[config.mk]
export PLATFORM = asap7
export DESIGN_NAME = float_special_lod_unit
export DESIGN_NICKNAME = d
export VERILOG_FILES = /design/src/rtl/fp_pkg.sv /design/src/rtl/is_special_float.sv /design/src/rtl/leading_one_detector.sv /design/src/rtl/float_special_lod_unit.sv
export SDC_FILE = /design/constraint.sdc
export NUM_CORES = 1
export LEC_CHECK = 0
export ABC_AREA = 1
export BUFFER_PORTS_ARGS = -buffer_cell BUFx4_ASAP7_75t_R
export CAP_MARGIN = 20
export CORE_MARGIN = 1.5
export CORE_UTILIZATION = 44
export CORNER = BC
export CTS_BUF_LIST = BUFx8_ASAP7_75t_R
export DETAILED_ROUTE_END_ITERATION = 10
export GPL_TIMING_DRIVEN = 0
export PLACE_DENSITY = 0.88
export SLEW_MARGIN = 10
export SYNTH_ARGS = -nofsm -noshare
export SYNTH_HDL_FRONTEND = slang
export SYNTH_SLANG_ARGS = --single-unit
[constraint.sdc]
# times in ps, capacitances in fF
create_clock -name clk -period 180 [get_ports clk]
set_input_delay 27 -clock clk [delete_from_list [all_inputs] [get_ports clk]]
set_output_delay 27 -clock clk [all_outputs]
set_load 3 [all_outputs]
[src/rtl/fp_pkg.sv]
// Shared constants and helpers for the parametrizable FP datapath.
// Packed float width, position width of the leading-one detector, E4M3 format test.
// Combinational helpers only; no storage.
package fp_pkg;

  // Packed float width: sign + exponent + stored mantissa.
  function automatic int fp_fw(input int exp_w, input int man_w);
    return exp_w + man_w + 1;
  endfunction

  // Width of an index into an n-bit vector.
  function automatic int fp_pos_w(input int n);
    return $clog2(n);
  endfunction

  // E4M3 has no infinity and a single NaN mantissa pattern per sign.
  function automatic bit is_e4m3(input int exp_w, input int man_w);
    return (exp_w == 4) && (man_w == 3);
  endfunction

endpackage

[src/rtl/is_special_float.sv]
// Classifies one packed float as zero, infinity, quiet NaN or signaling NaN.
// Latency 0 (purely combinational).
// No flow control; outputs follow float_in.
module is_special_float
  import fp_pkg::*;
#(
  parameter int EXPONENT_WIDTH = 8,
  parameter int MANTISSA_WIDTH = 23,
  localparam int FW = fp_fw(EXPONENT_WIDTH, MANTISSA_WIDTH)
) (
  input  logic [FW-1:0] float_in,
  output logic          is_zero,
  output logic          is_infinite,
  output logic          is_quiet_nan,
  output logic          is_signaling_nan
);

  logic [EXPONENT_WIDTH-1:0] w_exp;
  logic [MANTISSA_WIDTH-1:0] w_man;
  logic                      w_exp_all1;
  logic                      w_man_zero;
  // Sign never affects the class; kept named so the whole operand is visibly consumed.
  logic                      w_unused_sign;

  assign w_exp         = float_in[FW-2 -: EXPONENT_WIDTH];
  assign w_man         = float_in[MANTISSA_WIDTH-1:0];
  assign w_unused_sign = float_in[FW-1];
  assign w_exp_all1    = &w_exp;
  assign w_man_zero    = (w_man == '0);

  // Denormals (exp==0, man!=0) are deliberately not zero.
  assign is_zero = (w_exp == '0) && w_man_zero;

  generate
    if (is_e4m3(EXPONENT_WIDTH, MANTISSA_WIDTH)) begin : g_e4m3
      // Only S.1111.111 is NaN; other all-ones-exponent codes are ordinary normals.
      assign is_infinite      = 1'b0;
      assign is_quiet_nan     = w_exp_all1 && (&w_man);
      assign is_signaling_nan = 1'b0;
    end else begin : g_ieee
      // Mantissa MSB separates quiet from signaling NaN.
      assign is_infinite      = w_exp_all1 && w_man_zero;
      assign is_quiet_nan     = w_exp_all1 && w_man[MANTISSA_WIDTH-1];
      assign is_signaling_nan = w_exp_all1 && !w_man[MANTISSA_WIDTH-1] && !w_man_zero;
    end
  endgenerate

endmodule

[src/rtl/leading_one_detector.sv]
// Priority encoder: index of the most significant set bit of lod_in.
// Latency 0 (purely combinational).
// No flow control; position is 0 when lod_in is 0, qualify with has_leading_one.
module leading_one_detector
  import fp_pkg::*;
#(
  parameter int LOD_WIDTH = 28,
  localparam int PW = fp_pos_w(LOD_WIDTH)
) (
  input  logic [LOD_WIDTH-1:0] lod_in,
  output logic [PW-1:0]        position,
  output logic                 has_leading_one
);

  assign has_leading_one = |lod_in;

  // Scan LSB to MSB so the highest set bit is the last one written.
  always_comb begin
    position = '0;
    for (int i = 0; i < LOD_WIDTH; i++) begin
      if (lod_in[i]) position = PW'(i);
    end
  end

endmodule

[src/rtl/float_special_lod_unit.sv]
// Registered float classification plus leading-one detection on an independent vector.
// Latency 1 cycle; out_valid mirrors in_valid, data registers load only on in_valid.
// No backpressure: a new operand may be accepted every cycle.
module float_special_lod_unit
  import fp_pkg::*;
#(
  parameter int EXPONENT_WIDTH = 8,
  parameter int MANTISSA_WIDTH = 23,
  parameter int LOD_WIDTH      = MANTISSA_WIDTH + 2 + 3,
  localparam int FW = fp_fw(EXPONENT_WIDTH, MANTISSA_WIDTH),
  localparam int PW = fp_pos_w(LOD_WIDTH)
) (
  input  logic                 clk,
  input  logic                 rst,
  input  logic                 in_valid,
  input  logic [FW-1:0]        float_in,
  input  logic [LOD_WIDTH-1:0] lod_in,
  output logic                 out_valid,
  output logic                 is_zero,
  output logic                 is_infinite,
  output logic                 is_quiet_nan,
  output logic                 is_signaling_nan,
  output logic [PW-1:0]        position,
  output logic                 has_leading_one
);

  logic          w_zero;
  logic          w_inf;
  logic          w_qnan;
  logic          w_snan;
  logic [PW-1:0] w_pos;
  logic          w_has_one;

  logic          r_valid;
  logic          r_zero;
  logic          r_inf;
  logic          r_qnan;
  logic          r_snan;
  logic [PW-1:0] r_pos;
  logic          r_has_one;

  is_special_float #(
    .EXPONENT_WIDTH(EXPONENT_WIDTH),
    .MANTISSA_WIDTH(MANTISSA_WIDTH)
  ) u_classify (
    .float_in        (float_in),
    .is_zero         (w_zero),
    .is_infinite     (w_inf),
    .is_quiet_nan    (w_qnan),
    .is_signaling_nan(w_snan)
  );

  leading_one_detector #(
    .LOD_WIDTH(LOD_WIDTH)
  ) u_lod (
    .lod_in         (lod_in),
    .position       (w_pos),
    .has_leading_one(w_has_one)
  );

  // Valid tracks the input every cycle; data holds the last accepted operand.
  always_ff @(posedge clk or posedge rst) begin
    if (rst) begin
      r_valid   <= 1'b0;
      r_zero    <= 1'b0;
      r_inf     <= 1'b0;
      r_qnan    <= 1'b0;
      r_snan    <= 1'b0;
      r_pos     <= '0;
      r_has_one <= 1'b0;
    end else begin
      r_valid <= in_valid;
      if (in_valid) begin
        r_zero    <= w_zero;
        r_inf     <= w_inf;
        r_qnan    <= w_qnan;
        r_snan    <= w_snan;
        r_pos     <= w_pos;
        r_has_one <= w_has_one;
      end
    end
  end

  assign out_valid        = r_valid;
  assign is_zero          = r_zero;
  assign is_infinite      = r_inf;
  assign is_quiet_nan     = r_qnan;
  assign is_signaling_nan = r_snan;
  assign position         = r_pos;
  assign has_leading_one  = r_has_one;

endmodule

==> Word level (Yosys, flattened, before mapping) <==
Cells that the tools add are included.
{ "totals": {"out_inout_bits": 11, "elab_cells": 45, "mem_bits_rw": 0, "n_memories": 0, "register_bits": 11, "mem_bits_ro": 0, "latchBits": 0, "inputBits": 63} }
{ "classes": {"div_mod_pow": 0, "bitwise_logic": 0, "reduce_logical": 11, "n_mul": 0, "order_cmp": 0, "mux": 27, "addsub": 0, "n_eq_ne": 0, "shifts": 0} }
{ "ops": {"columns": ["cell", "n"], "rows": [
  ["2-to-1 mux 5 bit", 12],
  ["2-to-1 mux 4 bit", 8],
  ["OR reduction 28 bit", 1],
  ["logical NOT 23 bit", 1],
  ["2-to-1 mux 3 bit", 4],
  ["logical NOT 8 bit", 1],
  ["AND reduction 8 bit", 1],
  ["logical AND 1 bit", 5],
  ["2-to-1 mux 2 bit", 2],
  ["logical NOT 1 bit", 2],
  ["2-to-1 mux 1 bit", 1]
]} }

==> Longest topological paths before layout <==
{ "depth": {"depth_word": 27, "mapped_depth": 15} }

==> By module <==
From an unflattened synthesis, not the netlist that was laid out.
{ "hier_totals": {"hier_cells": 160, "hier_area_um2": 18.662} }
{ "by_module_without_submodules": {"columns": ["module", "n_inst", "area_each_um2", "seq_area_each_um2", "cells_per_inst"], "rows": [
  ["float_special_lod_unit", 1, 7.771, 4.170, 46],
  ["leading_one_detector", 1, 5.526, 0.000, 64],
  ["is_special_float", 1, 5.365, 0.000, 50]
]} }

==> Worst setup path before layout <==
No wires, ideal clock.
{ "synth_timing": {"path_type": "input to register", "start": "input lod_in[2]", "end": "register r_pos[0], in the netlist position[0]", "arrival_ps": 152.4, "setup_slack_ps": 12.5, "stages": 15, "cell_sequence": "INVx2 AOI21x1 OAI21x1 AOI21x1 OAI21x1 AOI21x1 OAI21x1 AOI21x1 OAI21x1 AOI21x1 OAI21x1 AOI21x1 OAI21x1 NAND2x1 AOI21x1"} }
{ "synth_via": {"elab_chain_cells": 26} }
{ "synth_lines": {"columns": ["element", "line_no", "rtl"], "rows": [
  ["start, declared", "float_special_lod_unit.sv:17", "input logic [LOD_WIDTH-1:0] lod_in,"],
  ["2-to-1 mux 2 bit (2 in series)", "leading_one_detector.sv:21", "if (lod_in[i]) position = PW'(i);"],
  ["2-to-1 mux 3 bit (4 in series)", "leading_one_detector.sv:21", null],
  ["2-to-1 mux 4 bit (8 in series)", "leading_one_detector.sv:21", null],
  ["2-to-1 mux 5 bit (12 in series)", "leading_one_detector.sv:21", null],
  ["end signal, assigned", "float_special_lod_unit.sv:78", "r_pos <= w_pos;"],
  ["end, declared", "float_special_lod_unit.sv:39", "logic [PW-1:0] r_pos;"]
]} }
Every way passes these cells.
A chain may end at the register's enable or synchronous reset.

==> Final worst setup path <==
Same ends and word-level chain as after synthesis.

==> results.yml <==
run_status:
  outcome: "finished, final reports clean"
clock_network:
  hold_buffers: 0
  postCtsSetupBuffers: 0
  clk_pin_slew_ps: 9
  clock-root-buffer: "BUFx8"
  post_cts_resized: 0
  clkSinkCount: 11
  clk_path_buf_depth: 2
  htreeDepth: 1
  cts_inserted_buffers: 3
  cts_tree: "done"
  clk_latency_ps: 32
logic_synthesis:
  syn_avg_cell_area_sq_um: 0.111
  synth_warnings: 1
  synth_area_sq_um: 13.4
  ys_seq_area_frac: 0.311
  ys_types: 22
  synth-seq-cells: 11
  synth_cells: 121
finish:
  layoutNonFillerInstCount: 247
  layout-drive-gt1-share: 0.406
  layout-area-overhead-vs-synth_pct: 71.0
  fin_nets: 271
  n_antenna_cell: 0
  finalInstanceArea_sq_um: 22.9
power:
  cellInternalPower_w: 0.000205
  report.power.total_w: 0.000282
  powerDensity_nw_per_um2: 12300
  p_comb_frac: 0.362
  clkPwrFrac: 0.388
  swShare: 0.273
  leakage_nw: 13.1
  p_seq_frac: 0.250
  power_switching_w: 0.0000769
  ir_drop_v: 0.00701
min_path:
  worstHoldStart: "in_valid"
  hold_class: "in -> reg"
  worstHoldPathCells: 1
  min_to: "out_valid$_DFF_PP0_"
global_route:
  grt_pass1_vias: 1532
  grtUsageTotal: 0.0706
  grt_max_degree: 12
  grt_pass1_wl_microns: 645
  grt_overflow: 0
floorplan:
  pin_count: 74
  core_area_sq_um: 29.7
  initial_core_util: 0.451
  dieArea_sq_um: 72.6
  fp.dieH_microns: 8.52
  die_x_microns: 8.52
  placement_rows: 20
worst_setup_path:
  endpoint_kind: "flip-flop"
  worstPathArrival_ps: 183
  reg2reg_depth: 3
  r2r-end: "position[0]$_DFFE_PP0P_"
  cp.required_ps: 198
  path_class: "in -> reg"
  r2r_slack_ps: 98
  critPathLaunchType: "primary input"
  crit_path_max_fanout: 3
  worstReg2RegStart: "position[0]$_DFFE_PP0P_"
drt:
  drt_first_pass_iters: 3
  wl_m4_microns: 49
  dr_wl_m3_microns: 193
  drt-m2-wl_microns: 117
  ant_nets: 0
  drt-vias-per-instance: 5.79
  drtIter0Drc: 11
  vias: 1431
  drc_errors: 0
  drt-total-wl_microns: 414
  wire_per_inst_microns: 1.68
timing:
  rsz0062_at_grt: "false"
  worstMarginPinSlew_ps: 65.8
  tns_ps: 0
  min_period_ps: 165
  finClkSkew_ps: 0
  min_period_over_period: 0.919
  slew_violations: 0
  hold_violations: 0
  hold-worst-slack_ps: 3.80
  max_freq_mhz: 6050
  max-slew-margin-rel: 0.794
  setup_viol: 0
placed_design:
  dpl_cell_area_sq_um: 22.4
  io_buffers: 72
  place_hpwl_microns: 385
  gp_congestion: 0.489
  placed_cells: 243
job:
  cap_viol_max_count: 0
[worst max-delay path: stages]
cell,delay [ps]
BUFx4,18
INVx2,6
AOI21x1,8
OAI21x1,11
AOI21x1,9
OAI21x1,11
AOI21x1,8
OAI21x1,10
AOI21x1,8
OAI21x1,10
AOI21x1,8
OAI21x1,10
AOI21x1,8
OAI21x1,11
NAND2x1,8
AOI21x1,9
[routing by layer]
layer / global-route usage / vias to the layer above / share of wire
M6: 0 / 0 / 0
M3: 0.152 / 106 / 0.47
M5: 0.0385 / 0 / 0.13
M7: 0 / - / 0
M1: - / 567 / -
M4: 0.0355 / 42 / 0.12
M2: 0.119 / 716 / 0.28
[synthesized netlist by cell type]
master	count	area, sq um
AND2x2	2	0.175
AND3x1	6	0.525
AND4x1	3	0.306
AO21x1	6	0.525
AO22x1	3	0.394
AO32x1	1	0.117
AOI21x1	7	0.816
AOI22x1	3	0.437
BUFx2	1	0.0729
DFFASRHQNx1	11	4.17
INVx1	31	1.36
INVx2	1	0.0583
INVx3	3	0.219
NAND2x1	5	0.437
NOR2x1	12	1.05
OA22x2	1	0.146
OAI21x1	8	0.933
OR2x2	1	0.0875
OR3x1	2	0.175
OR4x1	10	1.02
OR5x1	3	0.350
TIEHIx1	1	0.0437
[cells in the final DEF (no fill, tap or decap), drive strengths merged]
cell       synthesis  routed
AND2               2       2
AND3               6       6
AND4               3       3
AO21               6       6
AO22               3       3
AO32               1       1
AOI21              7       7
AOI22              3       3
BUF                1      76
DFFASRHQN         11      11
INV               35      36
NAND2              5       5
NOR2              12      12
OA22               1       1
OAI21              8       8
OR2                1       1
OR3                2       2
OR4               10      10
OR5                3       3
TIEHI              1      11
[power groups by stage]
| stage | Clock (W) | Sequential (W) | Combinational (W) |
|---|---|---|---|
| floorplan | 0 | 0.0000714 | 0.0000373 |
| global placement | 0 | 0.0000715 | 0.0000998 |
| detailed placement | 0 | 0.0000716 | 0.000102 |
| CTS | 0.000109 | 0.0000704 | 0.000102 |
| global route | 0.000112 | 0.0000705 | 0.000106 |
| finish | 0.000109 | 0.0000704 | 0.000102 |
[kinds of logic (layout without fill, tap and decap cells)]
family | after synthesis | in the layout | share of synthesized area
compound gates | 29 | 29 | 0.251
simple gates | 44 | 44 | 0.308
flops | 11 | 11 | 0.311
other cells | 1 | 11 | 0.00326
buf+inv | 36 | 112 | 0.127
[cell type report]
type,count,area [sq um]
Sequential cell,11,4.17
Clock buffer,3,0.525
Buffer,1,0.0729
Fill cell,161,6.81
Tap cell,40,1.17
Multi-Input combinational cell,73,7.49
Tie cell,11,0.481
Timing Repair Buffer,72,7.35
Inverter,35,1.63
Clock inverter,1,0.0437
[per-stage QoR]
stage               setup slack [ps]   util
floorplan                       12.5      -
global placement               -13.4  0.752
detailed placement             -16.4  0.752
CTS                             14.9  0.771
global route                    7.37  0.771
finish                          14.6  0.771
[worst max path at each step]
stage,from,to,slack (ps)
after floorplan,lod_in[2],position[0]$_DFFE_PP0P_,13
after global placement,lod_in[2],position[0]$_DFFE_PP0P_,-13
after detailed placement,lod_in[2],position[0]$_DFFE_PP0P_,-16
after CTS,lod_in[2],position[0]$_DFFE_PP0P_,15
after global routing,lod_in[2],position[0]$_DFFE_PP0P_,7
final,lod_in[2],position[0]$_DFFE_PP0P_,15
[sequential cells by signal (all words and copies together), names as in the netlist]
| register | cells |
|---|---|
| position | 5 |
| has_leading_one | 1 |
| is_infinite | 1 |
| is_quiet_nan | 1 |
| is_signaling_nan | 1 |
| is_zero | 1 |
| out_valid | 1 |
(Power assumes the default switching activity.)
